[config.mk]
export PLATFORM = asap7
export DESIGN_NAME = escalonador_robo
export DESIGN_NICKNAME = d
export VERILOG_FILES = /design/src/rtl/escalonador_robo_pkg.sv /design/src/rtl/escalonador_robo_sync_borda.sv /design/src/rtl/escalonador_robo.sv
export SDC_FILE = /design/constraint.sdc
export NUM_CORES = 1
export LEC_CHECK = 0
export ABC_AREA = 1
export BUFFER_PORTS_ARGS = -buffer_cell BUFx2_ASAP7_75t_R
export CORE_UTILIZATION = 53
export CORNER = TC
export DETAILED_ROUTE_END_ITERATION = 6
export GPL_TIMING_DRIVEN = 0
export PLACE_DENSITY = 0.86
export SETUP_SLACK_MARGIN = 5.0
export SLEW_MARGIN = 10
export SYNTH_ARGS = -nofsm -noshare
export SYNTH_HDL_FRONTEND = slang
export SYNTH_SLANG_ARGS = --single-unit
[constraint.sdc]
# times in ps, capacitances in fF
create_clock -name Clock50 -period 250 [get_ports Clock50]
set_input_delay 25 -clock Clock50 [delete_from_list [all_inputs] [get_ports Clock50]]
set_output_delay 25 -clock Clock50 [all_outputs]
set_load 5 [all_outputs]
[src/rtl/escalonador_robo_pkg.sv]
// Shared definitions for the robot step scheduler: FSM encoding, orientations,
// grid defaults and the pose/sensor/command payloads.
package escalonador_robo_pkg;

    localparam int unsigned LIN_W = 4;
    localparam int unsigned COL_W = 5;
    localparam int unsigned ORI_W = 2;

    localparam int unsigned GRID_ROWS_DEF = 15;
    localparam int unsigned GRID_COLS_DEF = 20;

    localparam logic [ORI_W-1:0] ORI_N = 2'd0;
    localparam logic [ORI_W-1:0] ORI_E = 2'd1;
    localparam logic [ORI_W-1:0] ORI_S = 2'd2;
    localparam logic [ORI_W-1:0] ORI_W_ = 2'd3;

    typedef enum logic [2:0] {
        ST_IDLE  = 3'd0,
        ST_SENSE = 3'd1,
        ST_STEP  = 3'd2,
        ST_CMD   = 3'd3,
        ST_APPLY = 3'd4
    } estado_t;

    typedef struct packed {
        logic [LIN_W-1:0] linha;
        logic [COL_W-1:0] coluna;
        logic [ORI_W-1:0] ori;
    } pose_t;

    typedef struct packed {
        logic head;
        logic left;
        logic under;
        logic barrier;
    } sensores_t;

    // Clockwise quarter turn; W wraps back to N.
    function automatic logic [ORI_W-1:0] gira_horario(input logic [ORI_W-1:0] o);
        return ORI_W'(o + ORI_W'(1));
    endfunction

endpackage

[src/rtl/escalonador_robo_sync_borda.sv]
// Two-flop synchronizer followed by an edge detector whose one-cycle pulse is
// registered; BORDA_SUBIDA selects rising (1) or falling (0) edge.
module sync_borda #(
    parameter bit BORDA_SUBIDA = 1'b1
) (
    input  logic clk,
    input  logic rst_n,
    input  logic dado_i,
    output logic pulso_o
);

    logic [1:0] sinc_q;
    logic       atraso_q;
    logic       pulso_q;
    logic       borda_c;

    always_comb begin
        borda_c = 1'b0;
        if (BORDA_SUBIDA) begin
            borda_c = sinc_q[1] & ~atraso_q;
        end else begin
            borda_c = ~sinc_q[1] & atraso_q;
        end
    end

    always_ff @(posedge clk or negedge rst_n) begin
        if (!rst_n) begin
            sinc_q   <= '0;
            atraso_q <= 1'b0;
            pulso_q  <= 1'b0;
        end else begin
            sinc_q   <= {sinc_q[0], dado_i};
            atraso_q <= sinc_q[1];
            pulso_q  <= borda_c;
        end
    end

    assign pulso_o = pulso_q;

endmodule

[src/rtl/escalonador_robo.sv]
// Frame-synchronous robot step scheduler: sense, clock-enable, settle, apply.
// Optional macro ESCALONADOR_VBLANK_SYNC_EN: displayed pose only refreshes on a frame tick.
module escalonador_robo
    import escalonador_robo_pkg::*;
#(
    parameter int unsigned STEP_FRAMES   = 30,
    parameter int unsigned GRID_ROWS     = GRID_ROWS_DEF,
    parameter int unsigned GRID_COLS     = GRID_COLS_DEF,
    parameter int unsigned START_LIN     = 0,
    parameter int unsigned START_COL     = 0,
    parameter int unsigned START_ORI     = 1,
    parameter int unsigned SENSE_TIMEOUT = 255
) (
    input  logic             Clock50,
    input  logic             Reset,
    input  logic             v_sync,
    input  logic             modo_auto,
    input  logic             passo,
    output logic             sensor_req,
    input  logic             sensor_ack,
    input  logic             head,
    input  logic             left,
    input  logic             under,
    input  logic             barrier,
    output logic             robo_head,
    output logic             robo_left,
    output logic             robo_under,
    output logic             robo_barrier,
    output logic             robo_clk_en,
    input  logic             avancar,
    input  logic             girar,
    input  logic             remover,
    output logic             remover_req,
    output logic [LIN_W-1:0] linha,
    output logic [COL_W-1:0] coluna,
    output logic [ORI_W-1:0] orientacao,
    output logic             ocupado,
    output logic             erro_timeout
);

    localparam int unsigned FRAME_W = (STEP_FRAMES > 1) ? $clog2(STEP_FRAMES) : 1;
    localparam int unsigned TMO_W   = $clog2(SENSE_TIMEOUT + 1);

    localparam pose_t POSE_INI = '{
        linha:  LIN_W'(START_LIN),
        coluna: COL_W'(START_COL),
        ori:    ORI_W'(START_ORI)
    };

    logic tick_c;
    logic passo_borda_c;
    logic wrap_c;
    logic trig_c;

    logic [FRAME_W-1:0] frame_q, frame_d;
    logic [TMO_W-1:0]   tmo_q, tmo_d;
    estado_t            estado_q, estado_d;
    logic               pend_q, pend_d;
    pose_t              pose_q, pose_d;
    pose_t              mov_c;
    sensores_t          sens_q, sens_d;
    logic               erro_q, erro_d;
    logic               rem_q, rem_d;
    logic               req_q;
    logic               clk_en_q;
    logic               ocup_q;

    sync_borda #(
        .BORDA_SUBIDA(1'b0)
    ) u_sync_vsync (
        .clk    (Clock50),
        .rst_n  (Reset),
        .dado_i (v_sync),
        .pulso_o(tick_c)
    );

    sync_borda #(
        .BORDA_SUBIDA(1'b1)
    ) u_sync_passo (
        .clk    (Clock50),
        .rst_n  (Reset),
        .dado_i (passo),
        .pulso_o(passo_borda_c)
    );

    // Frame counter; the wrapping tick is the auto-mode trigger.
    always_comb begin
        frame_d = frame_q;
        wrap_c  = 1'b0;
        if (tick_c) begin
            if (frame_q == FRAME_W'(STEP_FRAMES - 1)) begin
                frame_d = '0;
                wrap_c  = 1'b1;
            end else begin
                frame_d = frame_q + FRAME_W'(1);
            end
        end
    end

    always_comb begin
        trig_c = 1'b0;
        if (modo_auto) begin
            trig_c = wrap_c;
        end else begin
            trig_c = passo_borda_c;
        end
    end

    // Candidate one-cell move; moves that would leave the grid keep the pose.
    always_comb begin
        mov_c = pose_q;
        case (pose_q.ori)
            ORI_N: begin
                if (pose_q.linha != '0) begin
                    mov_c.linha = pose_q.linha - LIN_W'(1);
                end
            end
            ORI_E: begin
                if ((32'(pose_q.coluna) + 32'd1) < GRID_COLS) begin
                    mov_c.coluna = pose_q.coluna + COL_W'(1);
                end
            end
            ORI_S: begin
                if ((32'(pose_q.linha) + 32'd1) < GRID_ROWS) begin
                    mov_c.linha = pose_q.linha + LIN_W'(1);
                end
            end
            default: begin
                if (pose_q.coluna != '0) begin
                    mov_c.coluna = pose_q.coluna - COL_W'(1);
                end
            end
        endcase
    end

    always_comb begin
        estado_d = estado_q;
        pend_d   = pend_q;
        tmo_d    = tmo_q;
        pose_d   = pose_q;
        sens_d   = sens_q;
        erro_d   = erro_q;
        rem_d    = 1'b0;

        // One-deep latch: a second trigger in the same busy period is lost.
        if (trig_c && (estado_q != ST_IDLE)) begin
            pend_d = 1'b1;
        end

        case (estado_q)
            ST_IDLE: begin
                if (trig_c || pend_q) begin
                    estado_d = ST_SENSE;
                    pend_d   = 1'b0;
                    tmo_d    = '0;
                end
            end
            ST_SENSE: begin
                if (sensor_ack) begin
                    sens_d   = '{head: head, left: left, under: under, barrier: barrier};
                    estado_d = ST_STEP;
                end else if (tmo_q == TMO_W'(SENSE_TIMEOUT - 1)) begin
                    erro_d   = 1'b1;
                    estado_d = ST_IDLE;
                end else begin
                    tmo_d = tmo_q + TMO_W'(1);
                end
            end
            ST_STEP: begin
                estado_d = ST_CMD;
            end
            ST_CMD: begin
                estado_d = ST_APPLY;
            end
            ST_APPLY: begin
                estado_d = ST_IDLE;
                if (remover) begin
                    rem_d = 1'b1;
                end else if (girar) begin
                    pose_d.ori = gira_horario(pose_q.ori);
                end else if (avancar) begin
                    pose_d = mov_c;
                end
            end
            default: begin
                estado_d = ST_IDLE;
            end
        endcase
    end

    always_ff @(posedge Clock50 or negedge Reset) begin
        if (!Reset) begin
            estado_q <= ST_IDLE;
            frame_q  <= '0;
            tmo_q    <= '0;
            pend_q   <= 1'b0;
            pose_q   <= POSE_INI;
            sens_q   <= '0;
            erro_q   <= 1'b0;
            rem_q    <= 1'b0;
            req_q    <= 1'b0;
            clk_en_q <= 1'b0;
            ocup_q   <= 1'b0;
        end else begin
            estado_q <= estado_d;
            frame_q  <= frame_d;
            tmo_q    <= tmo_d;
            pend_q   <= pend_d;
            pose_q   <= pose_d;
            sens_q   <= sens_d;
            erro_q   <= erro_d;
            rem_q    <= rem_d;
            req_q    <= (estado_d == ST_SENSE);
            clk_en_q <= (estado_d == ST_STEP);
            ocup_q   <= (estado_d != ST_IDLE);
        end
    end

    assign sensor_req   = req_q;
    assign robo_clk_en  = clk_en_q;
    assign remover_req  = rem_q;
    assign ocupado      = ocup_q;
    assign erro_timeout = erro_q;
    assign robo_head    = sens_q.head;
    assign robo_left    = sens_q.left;
    assign robo_under   = sens_q.under;
    assign robo_barrier = sens_q.barrier;

`ifdef ESCALONADOR_VBLANK_SYNC_EN
    // Display copy of the pose, refreshed only at vertical blank.
    pose_t vis_q;

    always_ff @(posedge Clock50 or negedge Reset) begin
        if (!Reset) begin
            vis_q <= POSE_INI;
        end else if (tick_c) begin
            vis_q <= pose_q;
        end
    end

    assign linha      = vis_q.linha;
    assign coluna     = vis_q.coluna;
    assign orientacao = vis_q.ori;
`else
    assign linha      = pose_q.linha;
    assign coluna     = pose_q.coluna;
    assign orientacao = pose_q.ori;
`endif

endmodule

Word level (Yosys, flattened, before mapping). Index checks and enable logic that the tools add are counted.

Bitwise logic cells: 8. $lt $le $gt $ge: 2. Eq/ne operators: 16. $add $sub $neg: 9. Reductions and logical operators: 18. Mux-type cells: 24.

Operator list (number): 8-bit two-way mux (3); 8-bit case mux with 2 select lines (1); 5-bit two-way mux (3); 7-bit AND reduction (2); 2-bit inequality test (second input constant) (6); 3-bit case mux with 4 select lines (1); 5-bit by 1-bit adder with 5-bit output (second input constant) (2); 5-bit case mux with 2 select lines (1); 3-bit by 2-bit == test with 1-bit output (second input constant) (3); 3-bit two-way mux (3); 8-bit by 1-bit adder with 8-bit output (second input constant) (1); 8-bit == test (second input constant) (1); 1-bit two-way mux (8); 4-bit two-way mux (2); 4-bit case mux with 2 select lines (1); 5-bit by 1-bit adder with 6-bit output (second input constant) (1); 3-bit by 1-bit == test with 1-bit output (second input constant) (2); 6-bit by 5-bit < comparator with 1-bit output (second input constant) (1); 1-bit inverter (6); 3-bit AND reduction (2); 2-bit nonzero test (3); 3-bit nonzero test (2); 4-bit by 1-bit adder with 5-bit output (second input constant) (1); 5-bit == test (second input constant) (1); other kinds (19) (20).

Register bits: 45. Output and inout port bits: 20. Input port bits: 13. Logic and storage cells: 99.

Logic depth before layout (Yosys ltp). Gate-level depths: netlist of the first run.

Depth in word-level cells: 8. Depth in mapped cells: 9. Gate-level depth less buffers: 9.

By module. From an unflattened synthesis of the first run, not the netlist that was laid out.

Cell total of the unflattened synthesis: 273. Area total of the unflattened synthesis: 38.447 um^2.

Modules (own cells, without submodules): escalonador_robo (cells an instance 254, instances 1, area each 34.657 um^2, sequential area each 14.026 um^2); sync_borda at u_sync_passo (cells an instance 10, instances 1, area each 1.910 um^2, sequential area each 1.516 um^2); sync_borda at u_sync_vsync (cells an instance 9, instances 1, area each 1.881 um^2, sequential area each 1.516 um^2).

Worst setup path before layout of the first run. Ideal clock, no wire load.

Path type: register -> register. Start point: register pose_q (netlist bit coluna[1]). End point: register pose_q (netlist bit coluna[0]). Data required time: 221.5 ps. Data arrival time: 238.8 ps. Path slack: -17.4 ps. Clock period less this slack: 267.4 ps. Setup time: 28.5 ps. Cell stages (with the launch flop): 7. Buffers on the path: 0. Path through: DFFASRHQNx1 INVx1 NOR2x1 NAND2x1 NOR2x2 NOR2x2 XOR2x1.

Longest elaborated chain between the ends: 4. Elaborated cells on any way between the ends: 6. Classes of those cells: add/sub: 1; order compare: 1; eq/ne: 1; reduce/logical: 3.

Ends and longest elaborated chain: start, declared (line escalonador_robo.sv:59) `pose_t pose_q, pose_d;`; start signal, assigned (line escalonador_robo.sv:209) `pose_q <= pose_d;`; 5-bit by 1-bit adder with 6-bit output (line escalonador_robo.sv:119) `if ((32'(pose_q.coluna) + 32'd1) < GRID_COLS) begin`; 6-bit by 5-bit < comparator with 1-bit output (line escalonador_robo.sv:119); 2-bit inequality test (no line); 7-bit AND reduction (no line) *.

Every way passes the cells marked *; elsewhere a longest branch is shown, timed or not. A chain may end at the register's enable or synchronous reset.

Final worst setup path of the first run.
Start point: register tmo_q[0]. End point: register estado_q[0].

Longest elaborated chain between the ends: 4.

Ends and longest elaborated chain: start, declared (line escalonador_robo.sv:56) `logic [TMO_W-1:0] tmo_q, tmo_d;`; start signal, assigned (line escalonador_robo.sv:207) `tmo_q <= tmo_d;`; 8-bit == test (line escalonador_robo.sv:162) `end else if (tmo_q == TMO_W'(SENSE_TIMEOUT - 1)) begin`; 3-bit two-way mux (line escalonador_robo.sv:162); 3-bit two-way mux (line escalonador_robo.sv:159) `if (sensor_ack) begin`; 3-bit case mux with 4 select lines (line escalonador_robo.sv:150) `case (estado_q)`; net estado_d[0] (line escalonador_robo.sv:57) `estado_t estado_q, estado_d;`; end signal, assigned (line escalonador_robo.sv:205) `estado_q <= estado_d;`; end, declared (line escalonador_robo.sv:57).

The timed path passes the listed nets, and every way through them passes these cells.

==> results of run 1 <==
routing by layer:
| layer | vias up | routed length [um] | part of all wire [%] |
|---|---|---|---|
| M1 | 1022 | - | - |
| M2 | 1412 | 230 | 33 |
| M3 | 162 | 363 | 53 |
| M4 | 27 | 71 | 10 |
| M5 | 0 | 23 | 3.3 |
| M6 | 0 | 0 | 0 |
| M7 | - | 0 | 0 |
layout by cell type (no fill, tap or decap), types with 6 or more instances in the layout:
master,Yosys,layout
BUFx2,2,50
DFFASRHQNx1,45,45
TIEHIx1,1,45
BUFx3,0,38
INVx1,37,34
NAND2x1,38,32
NOR2x1,22,21
OAI21x1,16,16
AND3x1,15,14
INVx2,9,12
AOI21x1,12,12
NAND2x2,4,10
XOR2x2,9,9
NOR2x2,7,8
AO21x1,7,7
BUFx6f,1,6
NAND3x1,6,6
AND2x2,6,6
state kept, by name, indices dropped and copies added (netlist names), 2 cells and up:
| signal | count |
|---|---|
| u_sync_vsync.sinc_q | 2 |
| tmo_q | 8 |
| frame_q | 5 |
| orientacao | 2 |
| linha | 4 |
| u_sync_passo.sinc_q | 2 |
| estado_q | 3 |
| coluna | 5 |
per-stage QoR:
stage / setup slack (ps) / cells
after global routing: -18.2 / 457
after global placement: -30.5 / 396
after detailed placement: -31.9 / 396
final: -8.04 / 457
after floorplan: -16.2 / 304
after CTS: -3.11 / 450
power groups by stage:
stage	registers (mW)	logic (mW)	clock network, mW
finish	0.300	0.605	0.100
global route	0.303	0.629	0.108
CTS	0.298	0.565	0.101
detailed placement	0.325	0.439	0
global placement	0.324	0.434	0
floorplan	0.319	0.371	0
synth_stat cells, types with 6 or more instances:
cell,number,area [um^2]
DFFASRHQNx1,45,17.1
INVx2,9,0.525
NOR2x1,22,1.92
AOI21x1,12,1.40
NAND2x1,38,3.32
XOR2x2,9,1.44
AO21x1,7,0.612
AND2x2,6,0.525
INVx1,37,1.62
AND3x1,15,1.31
NAND3x1,6,0.962
OAI21x1,16,1.87
NOR2x2,7,1.02
cells by family after synthesis:
family | count (synthesis)
adder cells (fa/ha/maj) | 3
flip-flops | 45
buffers and inverters | 52
AND/OR/NAND/NOR | 109
XOR/XNOR | 11
other | 1
AO/OA/AOI/OAI | 39
worst max path at each step:
stage / startpoint / to / depth (start not counted)
detailed placement: orientacao[1] / coluna[2] / 7
CTS: orientacao[1] / coluna[3] / 7
global placement: orientacao[1] / coluna[2] / 7
finish: tmo_q[0] / estado_q[0] / 8
floorplan: orientacao[1] / coluna[2] / 7
global route: tmo_q[2] / tmo_q[6] / 7
final cells by class:
class | count | area [um^2]
Clock buffer | 6 | 0.437
Tap cell | 60 | 1.75
Sequential cell | 45 | 17.1
Multi-Input combinational cell | 162 | 18.1
Buffer | 3 | 0.292
Inverter | 49 | 2.45
Fill cell | 307 | 18.5
Clock inverter | 2 | 0.175
Timing Repair Buffer | 85 | 7.12
Tie cell | 45 | 1.97
timing repair:
item                       in CTS  in global routing
hold buffers                   11                  1
setup buffers                  35                  6
hold endpoints to repair        7                  1
setup endpoints to repair      19                 20
gates resized for setup         6                 11
pin swaps                      25                 18
gates cloned                    0                  0
==> out/qor.csv, run 1 <==
metric,value,unit
worst_path_largest_cell_delay,76,ps
p_int,0.554,mW
nets,412,
ys_warn_count,1,
place_area,43.5,um^2
rrSetupSlack,-8,ps
ys_ff_latch,45,
cts.clk_slew.worst_paths,41,ps
cp-start-kind,flip-flop,
io_buffers,32,
async_reset_ff_share,100,%
reg2reg_depth,8,
p_switching,0.452,mW
drc_errors,0,
fin_setup_tns,-38.5,ps
drt_first_pass_iters,3,
power,1.01,mW
critPathKind,flip-flop to flip-flop,
routed_wirelength,688,um
rows,30,
required,288,ps
grt_start_max_net_pins,46,
end_kind,flip-flop,
wl_per_cell,1.51,um
powerDensity,20400,mW/mm^2
grtUsagem2,17.4,%
maxSlewHeadroom,38.8,%
die_area,108,um^2
synth-seq-area-share,45.6,%
overflow,0,
vdd_ir_drop_max,4.75,mV
drt_iter0_markers,32,
dp_hpwl,428,um
finalCritPeriodShare,103,%
synth_comb_area_leader,simple AND/OR/NAND/NOR gates,
ant_nets,0,
hold_viol_final,2,
violations,"hold timing, setup timing",
worst_pin_slew,196,ps
combPwrFrac,60.2,%
drive_gt1_share,37.3,%
critPathTopFamily,simple AND/OR/NAND/NOR gates,
finalSetupViolations,8,
period_needed,258,ps
holdWs,-0.863,ps
insertion_delay,58,ps
path_buf_inv,2,
timing.fmax,3880,MHz
synth_area,37.4,um^2
top_usage_layer,M2,
die_h,10.4,um
worst_clock_skew,6.56,ps
yosys.area_share.simple,29.1,%
grt_pass1_wl,1110,um
setup_slack,-8.04,ps
m3_usage,16.2,%
place.gp.congestion,0.505,
path_cells,"INVx2, NOR2x1, NAND2x1, NOR2x1, NOR2x1, AOI21x1, BUFx3, NAND2x1",
clockBufferDepth,2,
ys_types,28,
status,"finished, violations left",
cp_max_fo,8,
cts_tree,done,
drt-vias-per-instance,5.74,
rsz0062_at_grt,yes,
n_antenna_cell,0,
cpMostUsedCell,NOR2x1,
yosys_most_used_dff,DFFASRHQNx1,
maxCapViolations,0,
synth-xor-area-share,4.76,%
cp.arrival,296,ps
coreArea,67.8,um^2
grt_util_all_layers,7.82,%
hold_path_class,input port to async pin,
reg2reg_to,estado_q[0],
die-width,10.4,um
cts_sinks,45,
sw_frac_of_total,44.9,%
finalMaxSlewViolations,0,
areaGrowthSynthToFinish,31.9,%
synth_fa_ha_area_share,1.64,%
io_pins,33,
vias,2623,
final_core_util,72.7,%
pwr-share-seq,29.8,%
cts.htree.levels,2,
fin_area,49.3,um^2
netlist_instances,260,
cts_buffers,5,
grt_pass1_vias,2463,
root_buffer,BUFx2,
worstReg2RegStart,tmo_q[0],
synth.avg_cell_area,0.144,um^2
pwr-share-clk,10.0,%
start_util,55.2,%
grtUsagem4,2.33,%
crit_slowest_cell,DFFASRHQNx1,
p_leak,36.9,nW
synth-compound-area-share,11.7,%
Note: power is estimated with default switching activity, not from simulation.
==> run 2: changes to the inputs <==
- CTS_CLUSTER_DIAMETER: default -> 8
- MAX_ROUTING_LAYER: default -> M5
==> run 2 against run 1 <==
  * The flow finishes with violations (setup timing)
  * Sequential cell count is the same
  * Core utilization shrank 0.13 points
  * Combinational power is 1% lower
  * Count of clock-buffer cells in the layout unchanged
  * Worst setup slack better by 1.9 ps
  * Die area did not move
  * Largest cell class unchanged
  * Highest routed layer unchanged
==> out/qor.csv, run 2 (synthesized netlist as in run 1, its figures left out) <==
metric,value,unit,change
wl_m2,226,um,was 230 um
layout.cells.non_filler,456,,was 457
violations,setup timing,,"was hold timing, setup timing"
cts.clk_slew.worst_paths,43,ps,was 41 ps
worst_clock_skew,6.46,ps,was 6.56 ps
hold_path_class,input port to flip-flop,,was input port to async pin
sw_frac_of_total,44.7,%,was 44.9%
critPathKind,flip-flop to flip-flop,,unchanged
combPwrFrac,59.9,%,was 60.2%
hold_viol_final,0,,was 2
dp_cells,396,,unchanged
holdWs,1.47,ps,was -0.863 ps
cts_sinks,45,,unchanged
p_switching,0.445,mW,was 0.452 mW
cts_buffers,5,,unchanged
root_buffer,BUFx2,,unchanged
n_antenna_cell,0,,unchanged
cts.htree.levels,2,,unchanged
vias,2604,,was 2623
drt_iter0_markers,56,,was 32
powerDensity,20200,mW/mm^2,was 20400 mW/mm^2
nets,411,,was 412
die_h,10.4,um,unchanged
cp_max_fo,3,,was 8
cp.arrival,300,ps,was 296 ps
routed_wirelength,664,um,was 688 um
final.fill_count,314,,was 307
pwr-share-seq,30.0,%,was 29.8%
final_core_util,72.6,%,was 72.7%
cp-start-kind,flip-flop,,unchanged
wl_per_cell,1.46,um,was 1.51 um
maxSlewHeadroom,38.0,%,was 38.8%
insertion_delay,57,ps,was 58 ps
worst_pin_slew,198,ps,was 196 ps
start_util,55.2,%,unchanged
die_area,108,um^2,unchanged
grt_start_max_net_pins,46,,unchanged
mostFrequentLayoutCells,"BUFx2 (50), DFFASRHQNx1 (45), TIEHIx1 (45)",,unchanged
finalSetupViolations,8,,unchanged
io_pins,33,,unchanged
wl_m3,360,um,was 363 um
required,294,ps,was 288 ps
status,"finished, violations left",,unchanged
place.gp.congestion,0.559,,was 0.505
fin_area,49.2,um^2,was 49.3 um^2
finalCritPeriodShare,102,%,was 103%
finalMaxSlewViolations,0,,unchanged
dr_wl_m4,58,um,was 71 um
grt_pass1_vias,2451,,was 2463
overflow,0,,unchanged
dp_hpwl,428,um,unchanged
rsz0062_at_grt,yes,,unchanged
fin_setup_tns,-23.2,ps,was -38.5 ps
timing.fmax,3900,MHz,was 3880 MHz
p_leak,36.6,nW,was 36.9 nW
place_area,43.5,um^2,unchanged
largest_reg_flops,8,,unchanged
ant_nets,0,,unchanged
grt_pass1_wl,1110,um,unchanged
clockBufferDepth,2,,unchanged
drt_first_pass_iters,2,,was 3
rows,30,,unchanged
pwr-share-clk,10.0,%,about the same
end_kind,flip-flop,,unchanged
drt-vias-per-instance,5.71,,was 5.74
p_int,0.550,mW,was 0.554 mW
power,0.996,mW,was 1.01 mW
dp_slack,-32.0,ps,was -31.9 ps
setup_slack,-6.13,ps,was -8.04 ps
io_buffers,32,,unchanged
areaGrowthSynthToFinish,31.6,%,was 31.9%
largest-register,tmo_q,,unchanged
drive_gt1_share,37.1,%,was 37.3%
cts_tree,done,,unchanged
die-width,10.4,um,unchanged
routed.top_layer,M5,,unchanged
coreArea,67.8,um^2,unchanged
drc_errors,0,,unchanged
vdd_ir_drop_max,4.85,mV,was 4.75 mV
maxCapViolations,0,,unchanged
grt_util_all_layers,10.1,%,was 7.82%
period_needed,256,ps,was 258 ps
reg2reg_depth,7,,was 8
holdPathStages,4,,
final_common_cell,BUFx2,,unchanged
## run 2: area by class of cell
class                   instances  area, um^2  share of cell area, %
inverters                      49        2.41                   4.89
tie cells                      45        1.97                   4.00
well taps                      60        1.75                   3.55
flip-flops and latches         45        17.1                   34.7
clock inverters                 2       0.175                  0.355
multi-input cells             162        18.2                   36.9
repair buffers                 84        6.97                   14.2
clock buffers                   6       0.437                  0.889
plain buffers                   3       0.292                  0.592
## run 2: final timing paths
| path | startpoint | end | slack, ps |
|---|---|---|---|
| setup / recovery | orientacao[1] | coluna[2] | -6 |
| hold reg to reg | u_sync_passo.sinc_q[0] | u_sync_passo.sinc_q[1] | 45 |
| setup reg to reg | orientacao[1] | coluna[2] | -6 |
| min in group asynchronous | Reset | tmo_q[2] | 15 |
| max in group asynchronous | Reset | orientacao[0] | 148 |
| hold / removal | modo_auto | pend_q | 1 |
## run 2: repair_timing
item                                    CTS  global route
gates resized for setup                   6             9
endpoints found under the hold margin     7             1
hold buffers                             11             1
pin swaps                                25            17
endpoints found under the setup margin   19            20
setup buffers                            35             5
## run 2: routing by layer
layer | up-vias | track usage (%)
M3 | 138 | 16.5
M4 | 25 | 2.14
M6 | 0 | -
M7 | - | -
M1 | 1019 | -
M5 | 0 | 2.08
M2 | 1422 | 17.2
## run 2: critical path, cell delays in order (launching register included)
cell and delay, ps:
DFFASRHQNx1 79, INVx3 18, NOR2x2 19, FAx1 29
INVx1 22, FAx1 47, NAND2x1 17, OAI21x1 10
## run 2: power by group through the flow
stage | clock network, mW | logic (mW) | registers (mW)
2_1_floorplan | 0 | 0.371 | 0.319
3_3_place_gp | 0 | 0.434 | 0.324
3_5_place_dp | 0 | 0.439 | 0.325
4_1_cts | 0.101 | 0.565 | 0.298
5_1_grt | 0.107 | 0.622 | 0.303
6_report | 0.0997 | 0.597 | 0.299
==> run 3: changes to the inputs <==
- ABC_AREA: 1 -> default
- CORE_UTILIZATION: 53 -> 52
- PLACE_DENSITY: 0.86 -> 0.85
==> run 3 against run 2 <==
  * The run still ends with setup timing unresolved
  * Register-to-register slack lost 20 ps
  * First-iteration DRC count shrank 36%
  * Maximum frequency shrank 7.1%
  * Worst hold slack gained 0.80 ps
  * Sequential cell count is the same
  * Sequential power grew 2%
  * Combinational power shrank 13%
  * Largest cell class is now sequential cells
==> out/qor.csv, run 3 <==
metric,value,unit,change
synth-seq-area-share,52.6,%,was 45.6%
worstReg2RegStart,orientacao[0],,was orientacao[1]
die_area,97.9,um^2,was 108 um^2
pwr-share-clk,13.3,%,was 10.0%
hold_path_class,input port to async pin,,was input port to flip-flop
vias,2346,,was 2604
die_h,9.90,um,was 10.4 um
drive_gt1_share,40.0,%,was 37.1%
reg2reg_to,coluna[3],,was coluna[2]
wl_m3,326,um,was 360 um
areaGrowthSynthToFinish,37.7,%,was 31.6%
netlist_instances,219,,was 260
yosys.area.top_type,DFFASRHQNx1,,unchanged
ys_ff_latch,45,,unchanged
finalSetupViolations,5,,was 8
p_switching,0.377,mW,was 0.445 mW
dp_hpwl,384,um,was 428 um
worst_clock_skew,5.79,ps,was 6.46 ps
final_core_util,75.4,%,was 72.6%
synthTopCellsByCount,"DFFASRHQNx1 (45), INVx1 (40), AO21x1 (17), AND3x1 (13), NOR2x1 (13)",,"was DFFASRHQNx1 (45), NAND2x1 (38), INVx1 (37), NOR2x1 (22), OAI21x1 (16)"
cp_max_fo,3,,unchanged
largest_reg_flops,8,,unchanged
start_util,54.8,%,was 55.2%
grt_util_all_layers,10.3,%,was 10.1%
grt_start_max_net_pins,46,,unchanged
cp-start-kind,flip-flop,,unchanged
synth_area,32.4,um^2,was 37.4 um^2
powerDensity,21400,mW/mm^2,was 20200 mW/mm^2
cts.clk_slew.worst_paths,38,ps,was 43 ps
required,286,ps,was 294 ps
rows,28,,was 30
io_pins,33,,unchanged
synth_most_common_cell,DFFASRHQNx1,,unchanged
coreArea,59.2,um^2,was 67.8 um^2
vdd_ir_drop_max,5.84,mV,was 4.85 mV
grt_pass1_vias,2285,,was 2451
dr_wl_m4,59,um,was 58 um
yosys_most_used_dff,DFFASRHQNx1,,unchanged
insertion_delay,54,ps,was 57 ps
startpoint,orientacao[0],,was orientacao[1]
n_antenna_cell,0,,unchanged
drt-vias-per-instance,5.78,,was 5.71
worst_pin_slew,198,ps,about the same
maxCapViolations,0,,unchanged
status,"finished, violations left",,unchanged
hold_viol_final,0,,unchanged
wl_m2,198,um,was 226 um
rrSetupSlack,-26,ps,was -6 ps
rsz0062_at_grt,yes,,unchanged
setup_slack,-25.8,ps,was -6.13 ps
timing.fmax,3630,MHz,was 3900 MHz
combPwrFrac,54.6,%,was 59.9%
finalCritPeriodShare,110,%,was 102%
path_cells,"BUFx6f, INVx4, AND2x4, FAx1, INVx1, FAx1, XNOR2x2, AND2x4, XNOR2x1",,"was INVx3, NOR2x2, FAx1, INVx1, FAx1, NAND2x1, OAI21x1"
die-width,9.90,um,was 10.4 um
drt_first_pass_iters,3,,was 2
maxSlewHeadroom,38.1,%,was 38.0%
cp.arrival,312,ps,was 300 ps
ant_nets,0,,unchanged
grt_pass1_wl,1010,um,was 1110 um
async_reset_ff_share,100,%,unchanged
io_buffers,32,,unchanged
routed.top_layer,M5,,unchanged
violations,setup timing,,unchanged
drt_iter0_markers,36,,was 56
nets,365,,was 411
ys_warn_count,1,,unchanged
drc_errors,0,,unchanged
routed_wirelength,601,um,was 664 um
synthTopCellsByArea,"DFFASRHQNx1 (53%), INVx1 (5.4%), AO21x1 (4.6%)",,"was DFFASRHQNx1 (46%), NAND2x1 (8.9%), NOR2x1 (5.1%)"
critPathKind,flip-flop to flip-flop,,unchanged
reg2reg_depth,9,,was 7
root_buffer,BUFx2,,unchanged
period_needed,276,ps,was 256 ps
pwr-share-seq,32.1,%,was 30.0%
p_leak,33.8,nW,was 36.6 nW
wl_per_cell,1.48,um,was 1.46 um
dp_slack,-42.1,ps,was -32.0 ps
clockBufferDepth,2,,unchanged
cts_tree,done,,unchanged
synth.avg_cell_area,0.148,um^2,was 0.144 um^2
p_int,0.578,mW,was 0.550 mW
end_kind,flip-flop,,unchanged
mostFrequentLayoutCells,"BUFx2 (52), DFFASRHQNx1 (45), TIEHIx1 (45)",,"was BUFx2 (50), DFFASRHQNx1 (45), TIEHIx1 (45)"
final_common_cell,BUFx2,,unchanged
crit_slowest_cell,DFFASRHQNx1,,unchanged
cts.htree.levels,2,,unchanged
overflow,0,,unchanged
worst_path_largest_cell_delay,66,ps,was 79 ps
cts_buffers,5,,unchanged
yosysTopAreaCellShare,52.6,%,was 45.6%
ys_types,31,,was 28
sw_frac_of_total,39.5,%,was 44.7%
cts_sinks,45,,unchanged
finalMaxSlewViolations,0,,unchanged
place.gp.congestion,0.584,,was 0.559
largest-register,tmo_q,,unchanged
-- run 3: changes by cell type after synthesis, sizes merged, moves of 6 or more --
| cell | before | now |
|---|---|---|
| AND5 | 0 | 6 |
| AO21 | 7 | 17 |
| AOI21 | 12 | 1 |
| NAND2 | 42 | 10 |
| NAND3 | 6 | 0 |
| NOR2 | 29 | 13 |
| OA21 | 2 | 8 |
| OAI21 | 16 | 4 |
| OR3 | 5 | 11 |
| XNOR2 | 1 | 7 |
| XOR2 | 10 | 1 |
-- run 3: what timing repair did --
action / 4_1_cts / 5_1_grt
endpoints found under the hold margin: 7 / 0
setup buffers: 34 / 1
setup endpoints to repair: 15 / 16
hold buffers: 12 / 0
gates resized for setup: 13 / 1
pin swaps: 20 / 10
cloned: 0 / 0
-- run 3: cells by family after synthesis --
group | Yosys count | synth area share [%]
compound gates | 39 | 12.8
buf+inv | 51 | 8.14
simple gates | 72 | 20.4
flops | 45 | 52.6
xor+xnor | 8 | 4.00
other cells | 1 | 0.135
fa+ha+maj | 3 | 1.89
-- run 3: critical path: cells and delay by family, from the launching register on --
kind | cells | cell delay [ps]
adder cells (fa/ha/maj) | 2 | 52
flip-flops | 1 | 66
AND/OR/NAND/NOR | 2 | 37
buffers and inverters | 3 | 49
XOR/XNOR | 2 | 53
-- run 3: how the worst max path moves through the flow --
stage	endpoint	slack, ps	cells after the start
after CTS	coluna[3]	-25	9
after detailed placement	coluna[3]	-42	9
after floorplan	coluna[3]	-33	9
after global placement	coluna[3]	-42	9
after global routing	coluna[3]	-34	9
final	coluna[3]	-26	9
-- run 3: per-stage QoR --
step | setup TNS (ps) | instances | power, mW | hold slack (ps) | cell area (um^2)
finish | -75.6 | 406 | 0.954 | 2.27 | 44.7
global route | -129 | 406 | 0.985 | 2.58 | 44.7
CTS | -70.5 | 405 | 0.946 | 4.56 | 44.6
detailed placement | -140 | 351 | 0.721 | 30.5 | 38.7
global placement | -123 | 351 | 0.716 | 30.4 | 38.7
floorplan | -43.0 | 263 | 0.650 | -1.67 | 34.8
-- run 3: routing by layer --
metal / global-route usage, % / vias to the layer above
M7: - / -
M6: - / 0
M5: 2.33 / 0
M4: 2.19 / 22
M3: 18.1 / 138
M2: 15.8 / 1264
M1: - / 922
-- run 3: power groups by stage --
stage	Clock, mW	Sequential (mW)	Combinational [mW]
after floorplan	0	0.323	0.326
after global placement	0	0.329	0.386
after detailed placement	0	0.331	0.390
after CTS	0.128	0.306	0.512
after global routing	0.134	0.309	0.541
final	0.127	0.306	0.521
-- run 3: cell type report --
cell class,instances,area (um^2)
buffer,7,0.802
clock buffer,8,0.919
fill,273,14.5
inverter,44,2.08
multi-input combinational,122,13.7
sequential,45,17.1
tap,56,1.63
tie,45,1.97
timing repair buffer,79,6.50
